--- config.mk ---
export PLATFORM = asap7
export DESIGN_NAME = seq_mul_wb_flat
export DESIGN_NICKNAME = d
export VERILOG_FILES = /design/src/rtl/seq_mul_wb_pkg.sv /design/src/rtl/seq_mul_wb_if.sv /design/src/rtl/seq_mul_wb.sv /design/src/flat_wrapper.sv
export SDC_FILE = /design/constraint.sdc
export NUM_CORES = 1
export LEC_CHECK = 0
export ABC_AREA = 1
export BUFFER_PORTS_ARGS = -buffer_cell BUFx4_ASAP7_75t_R
export CAP_MARGIN = 30
export CORE_MARGIN = 0.75
export CORE_UTILIZATION = 40
export CORNER = WC
export DETAILED_ROUTE_END_ITERATION = 8
export HOLD_SLACK_MARGIN = 5.0
export PLACE_DENSITY = 0.66
export SYNTH_ARGS = -nofsm -noshare
export SYNTH_HDL_FRONTEND = slang
export SYNTH_SLANG_ARGS = --single-unit
--- constraint.sdc ---
# times in ps, capacitances in fF
create_clock -name Clk -period 470 [get_ports Clk]
set_input_delay 47 -clock Clk [delete_from_list [all_inputs] [get_ports Clk]]
set_output_delay 47 -clock Clk [all_outputs]
set_load 0.5 [all_outputs]
--- src/rtl/seq_mul_wb_pkg.sv ---
// rtl/seq_mul_wb_pkg.sv - shared types and constants for the shift-add multiplier
package seq_mul_wb_pkg;

  localparam int W     = 8;
  localparam int D     = 4;
  localparam int CNT_W = $clog2(W);

  typedef enum logic [1:0] {
    IDLE  = 2'd0,
    MUL   = 2'd1,
    WR_HI = 2'd2,
    WR_LO = 2'd3
  } state_e;

  // One shift-add step; acc carries the previous carry in its top bit, which is
  // always zero after the shift, so adding the full W+1 bits is equivalent.
  function automatic logic [W:0] partial_sum(input logic [W:0]   acc,
                                             input logic [W-1:0] mcand,
                                             input logic         mbit);
    return acc + (mbit ? {1'b0, mcand} : {(W+1){1'b0}});
  endfunction

endpackage

--- src/rtl/seq_mul_wb_if.sv ---
// rtl/seq_mul_wb_if.sv - decoder-side request and register-file write port bundle
interface seq_mul_wb_if import seq_mul_wb_pkg::*; ();

  logic         Start;
  logic [W-1:0] OpA;
  logic [W-1:0] OpB;
  logic [D-1:0] DstHi;
  logic [D-1:0] DstLo;
  logic         Busy;
  logic         Done;
  logic         WriteEn;
  logic [D-1:0] Waddr;
  logic [W-1:0] DataOut;

  modport master (
    output Start, OpA, OpB, DstHi, DstLo,
    input  Busy, Done, WriteEn, Waddr, DataOut
  );

  modport slave (
    input  Start, OpA, OpB, DstHi, DstLo,
    output Busy, Done, WriteEn, Waddr, DataOut
  );

endinterface

--- src/rtl/seq_mul_wb.sv ---
// rtl/seq_mul_wb.sv - iterative unsigned WxW multiplier writing the 2W product
// back through the register-file write port, high half first.
module seq_mul_wb import seq_mul_wb_pkg::*; (
  input  logic          Clk,
  input  logic          Reset,
  seq_mul_wb_if.slave   mul_if
);

  state_e         state_q;
  logic [W-1:0]   mcand_q;
  logic [W-1:0]   mplier_q;
  logic [W:0]     acc_q;
  logic [CNT_W-1:0] cnt_q;
  logic [D-1:0]   dst_hi_q;
  logic [D-1:0]   dst_lo_q;

  logic           busy_q;
  logic           done_q;
  logic           we_q;
  logic [D-1:0]   waddr_q;
  logic [W-1:0]   dout_q;

  logic [W:0]     sum_d;

  always_comb begin
    sum_d = partial_sum(acc_q, mcand_q, mplier_q[0]);
  end

  // Outputs are registered alongside the state so each one reflects the state
  // being entered; nothing on the request side reaches an output combinationally.
  always_ff @(posedge Clk) begin
    if (Reset) begin
      state_q  <= IDLE;
      mcand_q  <= '0;
      mplier_q <= '0;
      acc_q    <= '0;
      cnt_q    <= '0;
      dst_hi_q <= '0;
      dst_lo_q <= '0;
      busy_q   <= 1'b0;
      done_q   <= 1'b0;
      we_q     <= 1'b0;
      waddr_q  <= '0;
      dout_q   <= '0;
    end else begin
      we_q    <= 1'b0;
      waddr_q <= '0;
      dout_q  <= '0;
      done_q  <= 1'b0;

      case (state_q)
        IDLE: begin
          busy_q <= 1'b0;
          if (mul_if.Start) begin
            mcand_q  <= mul_if.OpA;
            mplier_q <= mul_if.OpB;
            dst_hi_q <= mul_if.DstHi;
            dst_lo_q <= mul_if.DstLo;
            acc_q    <= '0;
            cnt_q    <= '0;
            busy_q   <= 1'b1;
            state_q  <= MUL;
          end
        end

        MUL: begin
          {acc_q, mplier_q} <= {sum_d, mplier_q} >> 1;
          cnt_q             <= cnt_q + CNT_W'(1);
          if (cnt_q == CNT_W'(W-1)) begin
            // The high half after this final shift is sum_d[W:1].
            we_q    <= 1'b1;
            waddr_q <= dst_hi_q;
            dout_q  <= sum_d[W:1];
            state_q <= WR_HI;
          end
        end

        WR_HI: begin
          we_q    <= 1'b1;
          waddr_q <= dst_lo_q;
          dout_q  <= mplier_q;
          done_q  <= 1'b1;
          state_q <= WR_LO;
        end

        WR_LO: begin
          busy_q  <= 1'b0;
          state_q <= IDLE;
        end

        default: begin
          busy_q  <= 1'b0;
          state_q <= IDLE;
        end
      endcase
    end
  end

  assign mul_if.Busy    = busy_q;
  assign mul_if.Done    = done_q;
  assign mul_if.WriteEn = we_q;
  assign mul_if.Waddr   = waddr_q;
  assign mul_if.DataOut = dout_q;

endmodule

--- src/flat_wrapper.sv ---
// flat-port wrapper written by rule: the top's interface ports become plain ports
module seq_mul_wb_flat import seq_mul_wb_pkg::*;
  (Clk, Reset, mul_if_Start, mul_if_OpA, mul_if_OpB, mul_if_DstHi, mul_if_DstLo, mul_if_Busy, mul_if_Done, mul_if_WriteEn, mul_if_Waddr, mul_if_DataOut);
  seq_mul_wb_if mul_if_i ();
  input  logic Clk;
  input  logic Reset;
  input wire logic [$bits(mul_if_i.Start)-1:0] mul_if_Start;
  input wire logic [$bits(mul_if_i.OpA)-1:0] mul_if_OpA;
  input wire logic [$bits(mul_if_i.OpB)-1:0] mul_if_OpB;
  input wire logic [$bits(mul_if_i.DstHi)-1:0] mul_if_DstHi;
  input wire logic [$bits(mul_if_i.DstLo)-1:0] mul_if_DstLo;
  output wire logic [$bits(mul_if_i.Busy)-1:0] mul_if_Busy;
  output wire logic [$bits(mul_if_i.Done)-1:0] mul_if_Done;
  output wire logic [$bits(mul_if_i.WriteEn)-1:0] mul_if_WriteEn;
  output wire logic [$bits(mul_if_i.Waddr)-1:0] mul_if_Waddr;
  output wire logic [$bits(mul_if_i.DataOut)-1:0] mul_if_DataOut;
  assign mul_if_i.Start = mul_if_Start;
  assign mul_if_i.OpA = mul_if_OpA;
  assign mul_if_i.OpB = mul_if_OpB;
  assign mul_if_i.DstHi = mul_if_DstHi;
  assign mul_if_i.DstLo = mul_if_DstLo;
  assign mul_if_Busy = mul_if_i.Busy;
  assign mul_if_Done = mul_if_i.Done;
  assign mul_if_WriteEn = mul_if_i.WriteEn;
  assign mul_if_Waddr = mul_if_i.Waddr;
  assign mul_if_DataOut = mul_if_i.DataOut;
  seq_mul_wb u_core (.Clk(Clk), .Reset(Reset), .mul_if(mul_if_i));
endmodule
--- asap7_excerpts/config.mk ---
# From asap7/config.mk (excerpt)
# A value set with ?= is a default, which the design's own settings replace.
export DONT_USE_CELLS          = *x1p*_ASAP7* *xp*_ASAP7*
export DONT_USE_CELLS          += SDF* ICG*
export IO_PLACER_H             ?= M4
export IO_PLACER_V             ?= M5
export MIN_ROUTING_LAYER       ?= M2
export MIN_CLK_ROUTING_LAYER   ?= M4
export MAX_ROUTING_LAYER       ?= M7
--- asap7_excerpts/tech.lef ---
# From asap7/lef/asap7_tech_1x_201209.lef (excerpt)
LAYER M2
  TYPE ROUTING ;
  DIRECTION HORIZONTAL ;
  WIDTH 0.018 ;
  PITCH 0.045 0.036 ;
END M2
LAYER M3
  TYPE ROUTING ;
  DIRECTION VERTICAL ;
  PITCH 0.036 ;
  WIDTH 0.018 ;
END M3
LAYER M4
  TYPE ROUTING ;
  DIRECTION HORIZONTAL ;
  PITCH 0.048 ;
  WIDTH 0.024 ;
END M4
LAYER M5
  TYPE ROUTING ;
  DIRECTION VERTICAL ;
  PITCH 0.048 ;
  WIDTH 0.024 ;
END M5
LAYER M6
  TYPE ROUTING ;
  DIRECTION HORIZONTAL ;
  PITCH 0.064 ;
  WIDTH 0.032 ;
END M6
LAYER M7
  TYPE ROUTING ;
  DIRECTION VERTICAL ;
  PITCH 0.064 ;
  WIDTH 0.032 ;
  TYPE ROUTING ;
  DIRECTION VERTICAL ;
END M7
# From asap7/lef/asap7sc7p5t_28_R_1x_220121a.lef (excerpt)
SITE asap7sc7p5t
  CLASS CORE ;
  SIZE 0.054 BY 0.270 ;
END asap7sc7p5t
--- asap7_excerpts/setRC.tcl ---
# From asap7/setRC.tcl (excerpt)
# kohm/um and fF/um, for estimates until the routed wires are extracted.
set_layer_rc -layer M2 -resistance 4.62311E-02 -capacitance 1.84542E-01
set_layer_rc -layer M3 -resistance 3.63251E-02 -capacitance 1.53955E-01
set_layer_rc -layer M4 -resistance 2.03083E-02 -capacitance 1.89434E-01
set_layer_rc -layer M5 -resistance 1.93005E-02 -capacitance 1.71593E-01
set_layer_rc -layer M6 -resistance 1.18619E-02 -capacitance 1.76146E-01
set_layer_rc -layer M7 -resistance 1.25311E-02 -capacitance 1.47030E-01
set_wire_rc -signal -resistance 3.23151E-02 -capacitance 1.73323E-01
set_wire_rc -clock -resistance 5.13971E-02 -capacitance 1.44549E-01
--- asap7_excerpts/cells.lib ---
/* Excerpt of the cell library that the flow read, with its values unchanged. It holds, for a
   selection of cell families, the type with the most total area after synthesis of the first run.
   It also covers part of the worst setup path after synthesis of the first run. Delay tables are
   given for some arcs of that path. Units and nominal conditions, the same in each file, are given
   once. Everything else is left out. */
/* asap7/lib/NLDM/asap7sc7p5t_AO_RVT_SS_nldm_211120.lib.gz */
library (asap7sc7p5t_AO_RVT_SS_nldm_211120) {
  delay_model : table_lookup;
  capacitive_load_unit (1,ff);
  leakage_power_unit : "1pW";
  time_unit : "1ps";
  voltage_unit : "1V";
  nom_temperature : 100;
  nom_voltage : 0.63;
  operating_conditions (PVT_0P63V_100C) {
    process : 1;
    temperature : 100;
    voltage : 0.63;
  }
  cell (AO22x1_ASAP7_75t_R) {
    area : 0.13122;
    leakage_power () {
      value : 1510.12;
    }
    pin (Y) {
      direction : output;
      function : "(A1 * A2) + (B1 * B2)";
    }
    pin (A1) {
      direction : input;
      capacitance : 0.347415;
    }
    pin (A2) {
      direction : input;
      capacitance : 0.380679;
    }
    pin (B1) {
      direction : input;
      capacitance : 0.36981;
    }
    pin (B2) {
      direction : input;
      capacitance : 0.395381;
    }
  }
}
/* asap7/lib/NLDM/asap7sc7p5t_INVBUF_RVT_SS_nldm_220122.lib.gz */
library (asap7sc7p5t_INVBUF_RVT_SS_nldm_211120) {
  lu_table_template (delay_template_7x7_x1) {
    variable_1 : input_net_transition;
    variable_2 : total_output_net_capacitance;
  }
  cell (BUFx12f_ASAP7_75t_R) {
    area : 0.26244;
    pin (Y) {
      direction : output;
      function : "A";
      timing () {
        related_pin : "A";
        timing_sense : positive_unate;
        timing_type : combinational;
        cell_fall (delay_template_7x7_x1) {
          index_1 ("5, 10, 20, 40, 80, 160, 320");
          index_2 ("5.76, 11.52, 23.04, 46.08, 92.16, 184.32, 368.64");
          values ( \
            "23.6918, 27.183, 32.9669, 43.2012, 62.624, 100.929, 177.244", \
            "25.4986, 28.969, 34.8363, 45.0602, 64.4995, 102.77, 179.099", \
            "29.0593, 32.5401, 38.3437, 48.5893, 68.0338, 106.332, 182.655", \
            "35.9052, 39.4659, 45.3064, 55.5714, 74.96, 113.255, 189.539", \
            "45.8674, 49.6192, 55.7432, 66.1975, 85.6424, 123.823, 200.111", \
            "59.0847, 63.2252, 69.7302, 80.5908, 100.303, 138.447, 214.637", \
            "76.0352, 80.6907, 87.8992, 99.342, 119.361, 157.613, 233.772" \
          );
        }
      }
    }
    pin (A) {
      direction : input;
      capacitance : 2.17579;
    }
  }
  cell (INVx1_ASAP7_75t_R) {
    area : 0.04374;
    leakage_power () {
      value : 707.158;
    }
    pin (Y) {
      direction : output;
      function : "!A";
      timing () {
        related_pin : "A";
        timing_sense : negative_unate;
        timing_type : combinational;
        cell_fall (delay_template_7x7_x1) {
          index_1 ("5, 10, 20, 40, 80, 160, 320");
          index_2 ("0.72, 1.44, 2.88, 5.76, 11.52, 23.04, 46.08");
          values ( \
            "8.10077, 11.6397, 18.61, 32.5206, 60.4052, 116.053, 227.272", \
            "10.0385, 13.475, 20.5114, 34.4091, 62.2385, 117.783, 229.035", \
            "13.3213, 17.2632, 24.2587, 38.2193, 66.037, 121.527, 232.688", \
            "17.9629, 23.5335, 31.9242, 45.8725, 73.6283, 129.002, 240.03", \
            "24.2246, 32.2549, 44.0278, 61.344, 89.3587, 144.255, 254.776", \
            "32.7812, 43.8698, 60.0924, 84.6722, 119.795, 176.055, 286.655", \
            "43.8774, 59.4999, 82.2933, 116.631, 166.354, 236.966, 349.355" \
          );
        }
      }
    }
    pin (A) {
      direction : input;
      capacitance : 0.578766;
    }
  }
}
/* asap7/lib/NLDM/asap7sc7p5t_SEQ_RVT_SS_nldm_220123.lib */
library (asap7sc7p5t_SEQ_RVT_SS_nldm_220123) {
  cell (DFFHQNx1_ASAP7_75t_R) {
    area : 0.2916;
    leakage_power () {
      value : 3148.24;
    }
    pin (QN) {
      direction : output;
      function : "IQN";
    }
    pin (CLK) {
      direction : input;
      capacitance : 0.446638;
    }
    pin (D) {
      direction : input;
      capacitance : 0.524726;
    }
    ff (IQN,IQNN) {
      clocked_on : "CLK";
      next_state : "!D";
    }
  }
}
/* asap7/lib/NLDM/asap7sc7p5t_SIMPLE_RVT_SS_nldm_211120.lib.gz */
library (asap7sc7p5t_SIMPLE_RVT_SS_nldm_211120) {
  lu_table_template (delay_template_7x7_x1) {
    variable_1 : input_net_transition;
    variable_2 : total_output_net_capacitance;
  }
  cell (NAND2x1_ASAP7_75t_R) {
    area : 0.08748;
    leakage_power () {
      value : 1019.9;
    }
    pin (Y) {
      direction : output;
      function : "(!A) + (!B)";
    }
    pin (A) {
      direction : input;
      capacitance : 0.924899;
    }
    pin (B) {
      direction : input;
      capacitance : 0.924444;
    }
  }
  cell (NAND3x1_ASAP7_75t_R) {
    area : 0.16038;
    pin (Y) {
      direction : output;
      function : "(!A) + (!B) + (!C)";
      timing () {
        related_pin : "B";
        timing_sense : negative_unate;
        timing_type : combinational;
        cell_fall (delay_template_7x7_x1) {
          index_1 ("5, 10, 20, 40, 80, 160, 320");
          index_2 ("0.72, 1.44, 2.88, 5.76, 11.52, 23.04, 46.08");
          values ( \
            "11.7842, 14.9161, 21.1293, 33.5211, 58.2698, 107.747, 206.647", \
            "13.3515, 16.5008, 22.7259, 35.1562, 59.9267, 109.373, 208.302", \
            "15.9932, 19.2921, 25.5552, 37.9566, 62.7383, 112.163, 211.078", \
            "19.5837, 23.5777, 30.6529, 43.2909, 68.0681, 117.493, 216.26", \
            "24.2397, 29.51, 38.3222, 53.0483, 78.6085, 128.002, 226.92", \
            "29.0118, 36.4948, 48.3528, 67.4867, 97.5763, 149.244, 248.029", \
            "31.806, 42.6332, 59.7241, 85.9062, 124.489, 186.816, 290.87" \
          );
        }
      }
    }
    pin (A) {
      direction : input;
      capacitance : 1.2053;
    }
    pin (B) {
      direction : input;
      capacitance : 1.17111;
    }
    pin (C) {
      direction : input;
      capacitance : 1.11928;
    }
  }
}
After elaboration in Yosys (flattened, before gate mapping)
Index checks and enable logic that the tools add are counted.
{"block": "word_totals", "out_inout_bits": 15, "register_bits": 53, "input_bits": 27}
{"block": "classes", "n_reduce_logical": 6, "n_mux": 19, "n_eq_ne": 6, "add_sub_neg": 2}
{"operator": "$pmux W8 S2", "count": 2}
{"operator": "$mux W8", "count": 3}
{"operator": "$pmux W9 S2", "count": 1}
{"operator": "$add A9 B9 Y9", "count": 1}
{"operator": "$mux W9", "count": 1}
{"operator": "$pmux W2 S4", "count": 1}
{"operator": "$pmux W4 S2", "count": 1}
{"operator": "$pmux W3 S2", "count": 1}
{"operator": "$reduce_and A2 Y1", "count": 3}
{"operator": "$eq A2 B2 Y1 const B", "count": 2}
{"operator": "$mux W2", "count": 2}
{"operator": "$mux W4", "count": 1}
{"operator": "$pmux W1 S2", "count": 2}
{"operator": "$reduce_bool A2 Y1", "count": 2}
{"operator": "$add A3 B1 Y3 const B", "count": 1}
{"operator": "$eq A3 B3 Y1 const B", "count": 1}
{"operator": "$mux W1", "count": 3}
{"operator": "$mux W3", "count": 1}
{"operator": "$eq A2 B1 Y1 const B", "count": 1}
{"operator": "$logic_not A2 Y1", "count": 1}
{"operator": "$ne A2 B1 Y1 const B", "count": 1}
{"operator": "$ne A2 B2 Y1 const B", "count": 1}

Longest topological paths before layout
Gate-level depths: netlist of the first run.
{"block": "depth", "ltp_word": 4, "mapped_depth": 11, "ltp_nobuf": 9}

Least setup slack after synthesis of the first run
Ideal clock, no wire load.
{"block": "synth_path", "kind": "reg-to-reg", "startpoint": "reg u_core.mplier_q[0]", "endpoint": "reg u_core.acc_q[5]", "slack_ps": 42.8, "n_path_buf": 2, "arrival_ps": 397.4, "required_time_ps": 440.1, "path_stages_with_launch": 11, "path_cell_list": "DFFHQNx1 > BUFx6f > BUFx12f > NOR2x2 > INVx1 > FAx1 > NAND3x1 > NOR2x1 > OAI21x1 > XOR2x1 > OAI22x1"}
{"block": "synth_between", "elab_chain_len": 3}
{"item": "start, declared", "line_no": "seq_mul_wb.sv:11", "text": "logic [W-1:0] mplier_q;"}
{"item": "start signal, assigned", "line_no": "seq_mul_wb.sv:56", "text": "mplier_q <= mul_if.OpB;"}
{"item": "start signal, assigned", "line_no": "seq_mul_wb.sv:67", "text": "{acc_q, mplier_q} <= {sum_d, mplier_q} >> 1;"}
{"item": "$mux W8", "line_no": "seq_mul_wb_pkg.sv:20", "text": "return acc + (mbit ? {1'b0, mcand} : {(W+1){1'b0}});"}
{"item": "$add A9 B9 Y9", "line_no": "seq_mul_wb_pkg.sv:20"}
{"item": "$pmux W9 S2", "line_no": "seq_mul_wb.sv:51", "text": "case (state_q)"}
{"item": "end signal, assigned", "line_no": "seq_mul_wb.sv:67"}
{"item": "end, declared", "line_no": "seq_mul_wb.sv:12", "text": "logic [W:0] acc_q;"}
Every way passes these cells.
A chain may end at the register's enable or synchronous reset.

Worst setup path in the final report of the first run
Same ends and word-level chain as after synthesis.

The excerpt's cells in the synthesized netlist of the first run
{"cell_type": "DFFHQNx1", "count": 52, "area_um2": 15.163}
{"cell_type": "AO22x1", "count": 21, "area_um2": 2.756}
{"cell_type": "INVx1", "count": 63, "area_um2": 2.756}
{"cell_type": "NAND2x1", "count": 19, "area_um2": 1.662}
{"cell_type": "NAND3x1", "count": 3, "area_um2": 0.481}
{"cell_type": "BUFx12f", "count": 1, "area_um2": 0.262}
{"cell_type": "other types (26)", "count": 166, "area_um2": 17.292}
{"cell_type": "total", "count": 325, "area_um2": 40.372}

Cell delays on the worst setup path before layout of the first run
Ideal clock, no wire load.
{"block": "synth_path_start", "kind": "reg-to-reg", "launch_clk_at_ps": 0.0}
{"cell_type": "DFFHQNx1", "arc": "CLK to QN", "edges": "rise to fall", "in_slew_ps": 0.0, "output_load_fF": 1.12, "cell_delay_ps": 71.7}
{"cell_type": "BUFx6f", "arc": "A to Y", "edges": "fall to fall", "in_slew_ps": 35.8, "output_load_fF": 7.16, "cell_delay_ps": 39.0}
{"cell_type": "BUFx12f", "arc": "A to Y", "edges": "fall to fall", "in_slew_ps": 19.7, "output_load_fF": 12.94, "cell_delay_ps": 33.2}
{"cell_type": "NOR2x2", "arc": "A to Y", "edges": "fall to rise", "in_slew_ps": 19.2, "output_load_fF": 1.50, "cell_delay_ps": 18.2}
{"cell_type": "INVx1", "arc": "A to Y", "edges": "rise to fall", "in_slew_ps": 30.6, "output_load_fF": 1.84, "cell_delay_ps": 22.7}
{"cell_type": "FAx1", "arc": "B to CON", "edges": "fall to rise", "in_slew_ps": 25.3, "output_load_fF": 3.19, "cell_delay_ps": 69.3}
{"cell_type": "NAND3x1", "arc": "B to Y", "edges": "rise to fall", "in_slew_ps": 123.5, "output_load_fF": 0.95, "cell_delay_ps": 28.9}
{"cell_type": "NOR2x1", "arc": "B to Y", "edges": "fall to rise", "in_slew_ps": 32.2, "output_load_fF": 1.03, "cell_delay_ps": 21.4}
{"cell_type": "OAI21x1", "arc": "A1 to Y", "edges": "rise to fall", "in_slew_ps": 27.2, "output_load_fF": 3.22, "cell_delay_ps": 27.7}
{"cell_type": "XOR2x1", "arc": "A to Y", "edges": "fall to fall", "in_slew_ps": 39.4, "output_load_fF": 0.90, "cell_delay_ps": 43.9}
{"cell_type": "OAI22x1", "arc": "B1 to Y", "edges": "fall to rise", "in_slew_ps": 25.6, "output_load_fF": 0.52, "cell_delay_ps": 21.4}
{"block": "synth_path_end", "arrival_ps": 397.4, "required_time_ps": 440.1, "slack_ps": 42.8}

==> results.txt, run 1 <==
Yosys cell types: 32
Fraction of layout cells with a size suffix above 1: 33.2%
Worst path slowest cell: DFFHQNx1
Utilization after layout: 49.5%
Hold path start: mul_if_OpA[4]
Final hold violations: 0
Register bit total from synthesis: 52
Setup Skew: 10.6 ps
Vias per inst: 6.14
Max Slew Vio Count: 0
Hold Path Class: input port to flop
Startpoint Class: flop
CP top delay family: flip-flops
Clock slew at reported path FFs: 78 ps
Drt wl/cell: 1.62 um
Avg Inst Size Synth: 0.124 sq um
Worst path buffer plus inverter count: 2
Number of buffers created by CTS: 5
Non-filler instance count after layout: 460
Worst EP required: 538 ps
Hold EP: u_core.mcand_q[4]$_SDFFE_PP0P_
Worst Setup Slack, final: 17.0 ps
Overall via count from detail_route: 2826
Die Ht: 11.5 um
Worst slew margin: 50.6%
Power density cells: 3890 mW/mm^2
Port bufs: 41
Leakage: 603 nW
Mapped Cells: 325
Pin count of the biggest net entering global routing: 18
DP Wirelength: 569 um
Wire length on M2: 314 um
WL final: 745 um
H-tree depth: 2
Root Driver: BUFx2
Asr flop ratio synth: 0%
R2R depth: 9
Worst-skew pair later-pin latency: 91 ps
Gr ovfl total: 0
Critical path arrival: 521 ps
Most frequent cells in the layout: INVx1 (63), DFFHQNx1 (52), BUFx4 (41), BUFx2 (38), AO22x1 (21)
Die area: 133 sq um
Final Wtd Congestion: 0.567
Final ANT Viol Nets: 0
Syn Nets: 353
RSZ-0062 raised after global routing: no
Core Area: 97.1 sq um
Number of global-route vias before repair: 2713
Pre-Repair DR Iteration Count: 2
DRT iter0 DRCs: 9
Sinks on Clock Net: 52
FF-to-FF setup slack: 17 ps
Max Freq: 2.21 GHz
DR WL M4: 29 um
Commonest non-fill, non-tap cell in the layout: INVx1
Area Overhead vs Synth: 19.1%
Critical Path End Type: flop
Die X: 11.5 um
Peak VDD IR: 0.00160 V
R2r startpoint: u_core.mplier_q[0]$_SDFFE_PP0P_
Post-synthesis sequential area ratio: 37.6%
Mapped Area: 40.4 sq um
Initial core utilization: 41.6%
CP max stage delay: 113 ps
First-pass GRT wire length: 1220 um
Crit path max fanout: 3
CTS tree: done
Inserted Diodes: 0
Minimum clock period: 453 ps
Capturing point of the worst reg2reg path: u_core.acc_q[5]$_SDFFE_PP0P_
Remaining DRCs: 0
Gr usage total: 6.97%
Setup TNS: 0 ps
Clock buffer depth: 2
Number of cells after detailed placement: 425
# nets final: 415
YS warnings: 1
DR WL M3: 374 um
Worst hold stages: 3
Total power: 0.000187 W
DP Worst Slack: 32.8 ps
CTS resizes: 0
Outcome: complete, no violations
Row count: 36
CP Class: flop to flop
Critical path cell sequence: BUFx3, NOR2x2, INVx1, FAx1, NAND3x1, NOR2x1, OAI21x1, XOR2x1, OAI22x1
Fin crit share: 96.4%
Primary FF master, synth: DFFHQNx1
# setup viols final: 0
Maxcap violations: 0
Worst-Margin Slew: 158 ps
IO Count: 42
## synth_stat cells (all sizes together), types with 5 or more instances
master,count,share of area [%]
OA21,5,1.3
XOR2,5,2.0
NAND2,24,5.9
BUF,20,4.3
AO22,21,6.8
AOI21,15,4.3
OAI21,14,4.0
NOR2,25,6.4
AO32,8,2.3
AND3,14,3.0
AO21,21,4.6
DFFHQN,52,38
AND2,14,3.2
INV,68,7.6
## report_power, final
group	internal [W]	switching [W]	total, W
Sequential	0.000108	0.00000291	0.000111
Combinational	0.0000145	0.0000144	0.0000293
Clock	0.0000124	0.0000343	0.0000467
## area by class of cell
type	instances	area, sq um
clock inverter	2	0.190
sequential	52	15.2
timing repair buffer	75	6.75
inverter	68	3.08
multi-input combinational	185	20.4
clock buffer	6	0.437
fill	509	49.0
tap	72	2.10
## per-layer routing
metal	global-route usage, %	up-vias	part of all wire, %
M5	1.76	0	3.6
M7	0	-	0
M6	0	0	0
M3	14.3	98	50
M4	2.02	37	3.9
M1	-	1166	-
M2	15.8	1525	42
## sequential cells by signal, indices dropped and copies added, names as in the netlist
signal / flops
u_core.mul_if.DataOut: 8
u_core.dst_hi_q: 4
u_core.mul_if.Busy: 1
u_core.acc_q: 8
u_core.mplier_q: 8
u_core.dst_lo_q: 4
u_core.state_q: 2
u_core.mcand_q: 8
u_core.mul_if.WriteEn: 1
u_core.mul_if.Done: 1
u_core.mul_if.Waddr: 4
u_core.cnt_q: 3
## worst register-to-register path, stage by stage, from the launching register on
cell      delay [ps]
DFFHQNx1         113
BUFx3             42
NOR2x2            18
INVx1             25
FAx1              76
NAND3x1           32
NOR2x1            26
OAI21x1           31
XOR2x1            46
OAI22x1           23
## worst max-delay path by stage
| stage | startpoint | endpoint | cells past startpoint |
|---|---|---|---|
| global placement | u_core.mplier_q[0]$_SDFFE_PP0P_ | u_core.acc_q[5]$_SDFFE_PP0P_ | 9 |
| finish | u_core.mplier_q[0]$_SDFFE_PP0P_ | u_core.acc_q[5]$_SDFFE_PP0P_ | 9 |
| global route | u_core.mplier_q[0]$_SDFFE_PP0P_ | u_core.mul_if.DataOut[7]$_SDFF_PP0_ | 10 |
| detailed placement | u_core.mplier_q[0]$_SDFFE_PP0P_ | u_core.mul_if.DataOut[7]$_SDFF_PP0_ | 10 |
| floorplan | u_core.mplier_q[0]$_SDFFE_PP0P_ | u_core.acc_q[5]$_SDFFE_PP0P_ | 10 |
| CTS | u_core.mplier_q[0]$_SDFFE_PP0P_ | u_core.mul_if.DataOut[7]$_SDFF_PP0_ | 10 |
## cell families (layout without fill, tap and decap cells)
family,count (synthesis),count (layout),synth area share [%]
buffers and inverters,88,151,12.0
AND/OR/NAND/NOR,88,88,22.2
AO/OA/AOI/OAI,91,91,25.7
flip-flops,52,52,37.6
XOR/XNOR,5,5,2.02
adder cells (fa/ha/maj),1,1,0.506
## per-stage QoR
stage               hold WS, ps  instance area (sq um)
floorplan                  43.5                   40.4
global placement           84.1                   45.5
detailed placement         82.9                   45.5
CTS                        8.36                   47.4
global route               5.06                   48.1
finish                     10.4                   48.1
## what timing repair did
action	CTS	global route
endpoints found under the setup margin	0	2
hold endpoints to repair	17	8
hold buffers	18	8
setup buffers	0	1
No activity file was read; power rests on OpenSTA's default activity.
==> run 2: changes to the inputs <==
- ABC_AREA: 1 -> 0
- CORE_MARGIN: 0.75 -> unset
==> results.txt, run 2 <==
Critical path arrival: 569 ps (+48 ps)
Design area: 47.9 sq um (-0.36%)
Final Wtd Congestion: 0.557 (-1.9%)
Number of cells after detailed placement: 419 (-1.4%)
Final ANT Viol Nets: 0 (unchanged)
FF-to-FF setup slack: -27 ps (-44 ps)
YS warnings: 1 (unchanged)
# fillers: 488 (-4.1%)
Largest area contributor in the netlist: DFFHQNx1
Gr ovfl total: 0 (unchanged)
Total power: 0.000191 W (+2.0%)
Top cells by count, synth: DFFHQNx1 (52), INVx1 (50), BUFx2 (18)
Inserted Diodes: 0 (unchanged)
Peak VDD IR: 0.00134 V (-16%)
CTS resizes: 0 (unchanged)
DP Wirelength: 573 um (+0.81%)
Critical Path End Type: flop
# nets final: 401 (-3.4%)
Sequential power share: 58.7% (-0.7 points)
Worst slew margin: 49.2% (-1.4 points)
R2r startpoint: u_core.mplier_q[0]$_SDFFE_PP0P_
Hold Path Class: input port to flop
Yosys cell types: 33 (+3.1%)
Worst-skew pair later-pin latency: 88 ps (-3 ps)
Row count: 36 (unchanged)
Overall via count from detail_route: 2896 (+2.5%)
Outcome: finished, violations left
Port bufs: 41 (unchanged)
Switch Pwr: 0.0000494 W (-4.2%)
Register bit total from synthesis: 52 (unchanged)
Most frequent cells in the layout: DFFHQNx1 (52), INVx1 (50), BUFx2 (43), BUFx4 (41)
Max Slew Vio Count: 0 (unchanged)
Asr flop ratio synth: 0% (unchanged)
Startpoint Class: flop
Die area: 145 sq um (+9.1%)
WL final: 765 um (+2.7%)
Non-filler instance count after layout: 445 (-3.3%)
Syn Nets: 342 (-3.1%)
Internal: 0.000141 W (+4.4%)
Sw Ratio: 25.9% (-1.7 points)
CTS tree: done
Power share of the clock group: 25.1% (about the same)
Worst Setup Slack, final: -26.6 ps (-43.6 ps)
Leakage: 608 nW (+0.81%)
Core Area: 97.1 sq um (unchanged)
DP Worst Slack: -23.9 ps (-56.8 ps)
Remaining DRCs: 0 (unchanged)
Initial core utilization: 41.7% (+0.12 points)
Drt wl/cell: 1.72 um (+6.1%)
Maxcap violations: 0 (unchanged)
Mapped Cells: 314 (-3.4%)
Max Freq: 2.01 GHz (-8.8%)
Number of global-route vias before repair: 2859 (+5.4%)
Final hold violations: 0 (unchanged)
CP startpoint: u_core.mplier_q[0]$_SDFFE_PP0P_
Utilization after layout: 49.4% (-0.18 points)
Fin crit share: 106% (+9.3 points)
Mapped Area: 40.5 sq um (+0.29%)
Minimum clock period: 497 ps (+43.6 ps)
Vias per inst: 6.51 (+5.9%)
RSZ-0062 raised after global routing: yes
Root Driver: BUFx2
H-tree depth: 2 (unchanged)
Commonest non-fill, non-tap cell in the layout: DFFHQNx1
Hold path start: Reset
Most common cell in the netlist: DFFHQNx1
Part of the power in combinational logic: 16.1% (+0.4 points)
Capturing point of the worst reg2reg path: u_core.mul_if.DataOut[5]$_SDFF_PP0_
Primary FF master, synth: DFFHQNx1
Avg Inst Size Synth: 0.129 sq um (+3.8%)
Area Overhead vs Synth: 18.4%
IO Count: 42 (unchanged)
Post-synthesis sequential area ratio: 37.5% (-0.11 points)
Crit path max fanout: 5 (+2)
Worst EP required: 542 ps (+5 ps)
Worst Setup EP: u_core.mul_if.DataOut[5]$_SDFF_PP0_
Die Ht: 12.1 um (+4.5%)
Clock buffer depth: 2 (unchanged)
Gr usage total: 6.69% (-0.28 points)
Fraction of layout cells with a size suffix above 1: 39.4% (+6.2 points)
Placed inst area: 45.9 sq um (+0.83%)
DRT iter0 DRCs: 115 (+106)
Power density cells: 3980 mW/mm^2 (+2.4%)
# setup viols final: 9 (+9)
Clock slew at reported path FFs: 72 ps (-7 ps)
R2R depth: 10 (+1)
Pin count of the biggest net entering global routing: 23 (+5)
Die X: 12.1 um (+4.5%)
Sinks on Clock Net: 52 (unchanged)
Pre-Repair DR Iteration Count: 3 (+1)
Setup Skew: 10.3 ps (-0.353 ps)
First-pass GRT wire length: 1300 um (+6.6%)
Post-synth top area share: 37.5% (-0.11 points)
Synth area leaders: DFFHQNx1 (37%), INVx1 (5.4%), AO22x1 (5.2%)
Number of buffers created by CTS: 5 (unchanged)
CP Class: flop to flop
Failing checks: negative setup slack
Worst-Margin Slew: 163 ps (+4.56 ps)
## run 2: changes by cell type in the layout (fill, tap and decap cells not counted), moves of 7 or more
cell      before  now
INVx1         63   50
OR3x1          3   16
OAI21x1       14    2
OA21x2         5   16
AOI21x1       15    5
NOR2x1        18    8
AO21x1        20   12
AOI211x1       0    8
OR2x2          1    9
XNOR2x2        0    8
NOR2x2         7    0
## run 2: worst min-delay path by stage
stage	to	slack [ps]	cells after the start
after floorplan	u_core.mcand_q[3]$_SDFFE_PP0P_	61	1
after global placement	u_core.mplier_q[4]$_SDFFE_PP0P_	92	1
final	u_core.mplier_q[3]$_SDFFE_PP0P_	13	3
after detailed placement	u_core.mplier_q[4]$_SDFFE_PP0P_	92	1
after CTS	u_core.mplier_q[6]$_SDFFE_PP0P_	12	3
after global routing	u_core.mplier_q[3]$_SDFFE_PP0P_	9	3
## run 2: routing by layer
metal / up-vias / GRT usage [%] / wire length [um]
M1: 1182 / - / -
M2: 1535 / 16.3 / 326
M3: 147 / 12.6 / 358
M4: 32 / 1.63 / 50
M5: 0 / 2.08 / 29
M6: 0 / 0 / 0
M7: - / 0 / 0
## run 2: cells by family after synthesis
logic type               Yosys count  share of synthesized area [%]
AO/OA/AOI/OAI                     90                           27.3
buffers and inverters             78                           11.2
AND/OR/NAND/NOR                   77                           17.2
flip-flops                        52                           37.5
XOR/XNOR                          13                           5.33
adder cells (fa/ha/maj)            4                           1.48
## run 2: area by class of cell
type	instances	area, sq um	share of cell area (%)
clock buffers	7	0.642	1.34
inverters	50	2.19	4.56
multi-input cells	184	20.8	43.4
flip-flops and latches	52	15.2	31.6
well taps	72	2.10	4.38
repair buffers	80	7.06	14.7
## run 2: repair_timing
item	4_1_cts	5_1_grt
setup buffers	2	0
pin swaps	4	1
hold buffers	17	0
hold endpoints to repair	23	0
setup endpoints to repair	7	10
## run 2: power by group through the flow
stage                     sequential, W  combinational [W]   clock, W
after floorplan                0.000115          0.0000220          0
after global placement         0.000116          0.0000284          0
after detailed placement       0.000116          0.0000285          0
after CTS                      0.000112          0.0000308  0.0000488
after global routing           0.000113          0.0000326  0.0000514
final                          0.000112          0.0000308  0.0000480
## run 2: metrics by stage
step | TNS [ps] | hold WS (ps)
final | -137 | 12.5
after global routing | -285 | 8.67
after CTS | -131 | 11.8
after detailed placement | -98.6 | 91.9
after global placement | -43.8 | 92.4
after floorplan | -514 | 60.7
## run 2: critical path, cell delays in order (launching register included)
cell	delay (ps)
DFFHQNx1	95
BUFx3	37
OR2x2	38
FAx1	40
INVx1	39
OR4x1	62
OA21x2	30
AO32x1	64
BUFx3	39
AOI21x1	16
OR3x1	24
==> run 3: changes to the inputs <==
- PLACE_DENSITY: 0.66 -> unset
==> results.txt, run 3 (same netlist as run 2, synthesis figures left out) <==
Die X: 12.1 um (unchanged)
CP Class: flop to flop
Worst slew margin: 45.4% (-3.8 points)
Worst-skew pair later-pin latency: 93 ps (+5 ps)
Die Ht: 12.1 um (unchanged)
Initial core utilization: 41.7% (unchanged)
Number of buffers created by CTS: 5 (unchanged)
Worst-Margin Slew: 175 ps (+12.1 ps)
# fillers: 479 (-1.8%)
Sw Ratio: 25.2% (-0.65 points)
Final ANT Viol Nets: 0 (unchanged)
First-pass GRT wire length: 1310 um (+1.1%)
DP Worst Slack: -22.7 ps (+1.25 ps)
Setup Skew: 11.9 ps (+1.59 ps)
# nets final: 410 (+2.2%)
Overall via count from detail_route: 3012 (+4.0%)
Number of global-route vias before repair: 2766 (-3.3%)
Utilization after layout: 51.0% (+1.7 points)
FF-to-FF setup slack: -28 ps (about the same)
Number of cells after detailed placement: 415 (-0.95%)
Outcome: finished, violations left
Maxcap violations: 0 (unchanged)
Gr ovfl total: 0 (unchanged)
Sinks on Clock Net: 52 (unchanged)
Max Slew Vio Count: 0 (unchanged)
IO Count: 42 (unchanged)
Total power: 0.000227 W (+19%)
H-tree depth: 2 (unchanged)
Max Freq: 2.01 GHz (-0.18%)
Power share of the clock group: 36.3% (+11 points)
Wire length on M2: 337 um (+3.4%)
Gr usage total: 6.88% (+0.19 points)
Die area: 145 sq um (unchanged)
Fin crit share: 106% (+0.19 points)
Remaining DRCs: 0 (unchanged)
Critical Path End Type: flop
Clock slew at reported path FFs: 85 ps (+14 ps)
FF/Latch Area: 15.2 sq um (unchanged)
Pin count of the biggest net entering global routing: 21 (-8.7%)
DRT iter0 DRCs: 93 (-19%)
Worst EP required: 543 ps (about the same)
DP Wirelength: 572 um (-0.21%)
Power density cells: 4580 mW/mm^2 (+15%)
WL final: 803 um (+5.0%)
Startpoint Class: flop
Area Overhead vs Synth: 22.4%
CTS tree: done
Minimum clock period: 498 ps (+0.910 ps)
DR WL M4: 54 um (+8.0%)
Non-filler instance count after layout: 455 (+2.2%)
Clock buffer depth: 2 (unchanged)
Sequential power share: 49.5% (-9.2 points)
Inserted Diodes: 0 (unchanged)
Area of the multi-input gates: 20.8 sq um (about the same)
Drt wl/cell: 1.76 um (+2.7%)
Peak VDD IR: 0.00333 V (+150%)
Final Wtd Congestion: 0.530 (-4.7%)
Pre-Repair DR Iteration Count: 3 (unchanged)
Critical path arrival: 571 ps (about the same)
Worst Setup Slack, final: -27.5 ps (-0.910 ps)
Switch Pwr: 0.0000573 W (+16%)
DR WL M3: 383 um (+7.0%)
Port bufs: 41 (unchanged)
Hold Path Class: input port to flop
# setup viols final: 7 (-2)
Final hold violations: 0 (unchanged)
Leakage: 634 nW (+4.4%)
Internal: 0.000169 W (+20%)
Crit path max fanout: 5 (unchanged)
Row count: 36 (unchanged)
Failing checks: negative setup slack
Most frequent cells in the layout: BUFx2 (52), DFFHQNx1 (52), INVx1 (50), BUFx4 (41)
Core Area: 97.1 sq um (unchanged)
Root Driver: BUFx2
Vias per inst: 6.62 (+1.7%)
RSZ-0062 raised after global routing: yes
Fraction of layout cells with a size suffix above 1: 41.3% (+1.8 points)
Part of the power in combinational logic: 14.2% (-1.9 points)
## run 3: changes by cell type in the layout (fill, tap and decap cells not counted), sizes merged
cell	before	now
BUF	87	96
CKINVDC	0	1
## run 3: cell type report
type	instances	share of cell area [%]
inverters	50	4.41
repair buffers	89	15.7
flip-flops and latches	52	30.6
well taps	72	4.24
clock buffers	7	2.50
clock inverters	1	0.647
multi-input cells	184	42.0
## run 3: worst max-delay path, stage by stage (launching register included)
cell	delay, ps
DFFHQNx1	107
OR3x1	61
FAx1	43
INVx1	38
OR4x1	63
OA21x2	30
AO32x2	69
OAI22x1	25
AO32x1	41
## run 3: layer usage
metal | share of wire [%] | track usage, % | up-vias
M1 | - | - | 1201
M3 | 48 | 13.4 | 158
M2 | 42 | 16.5 | 1623
M6 | 0 | 0 | 0
M5 | 3.4 | 1.96 | 0
M4 | 6.7 | 1.60 | 30
M7 | 0 | 0 | -
## run 3: metrics by stage
step           setup TNS, ps  area [sq um]  hold WS [ps]
4_1_cts                 -135          48.7          6.74
3_3_place_gp           -56.7          45.6          91.5
2_1_floorplan           -514          40.5          60.7
5_1_grt                 -219          49.6          5.58
3_5_place_dp           -92.9          45.6          89.6
6_report                -114          49.6          8.94
## run 3: final timing paths
kind                                   startpoint                               to  cells past startpoint
setup / recovery  u_core.mplier_q[0]$_SDFFE_PP0P_     u_core.acc_q[7]$_SDFFE_PP0P_                      8
hold / removal                      mul_if_OpA[1]   u_core.mcand_q[1]$_SDFFE_PP0P_                      3
setup reg to reg  u_core.mplier_q[0]$_SDFFE_PP0P_     u_core.acc_q[7]$_SDFFE_PP0P_                      8
hold reg to reg   u_core.mplier_q[4]$_SDFFE_PP0P_  u_core.mplier_q[4]$_SDFFE_PP0P_                      1
## run 3: power by group through the flow
| stage | Combinational [W] | Sequential [W] | Clock [W] |
|---|---|---|---|
| after global routing | 0.0000339 | 0.000113 | 0.0000856 |
| after CTS | 0.0000306 | 0.000112 | 0.0000827 |
| after detailed placement | 0.0000283 | 0.000116 | 0 |
| final | 0.0000321 | 0.000112 | 0.0000825 |
| after floorplan | 0.0000220 | 0.000115 | 0 |
| after global placement | 0.0000282 | 0.000116 | 0 |
## run 3: repair_timing
item | CTS | global route
setup buffers | 2 | 3
endpoints found under the setup margin | 7 | 8
hold buffers | 19 | 9
gates resized for setup | 1 | 4
pin swaps | 6 | 3
endpoints found under the hold margin | 23 | 9
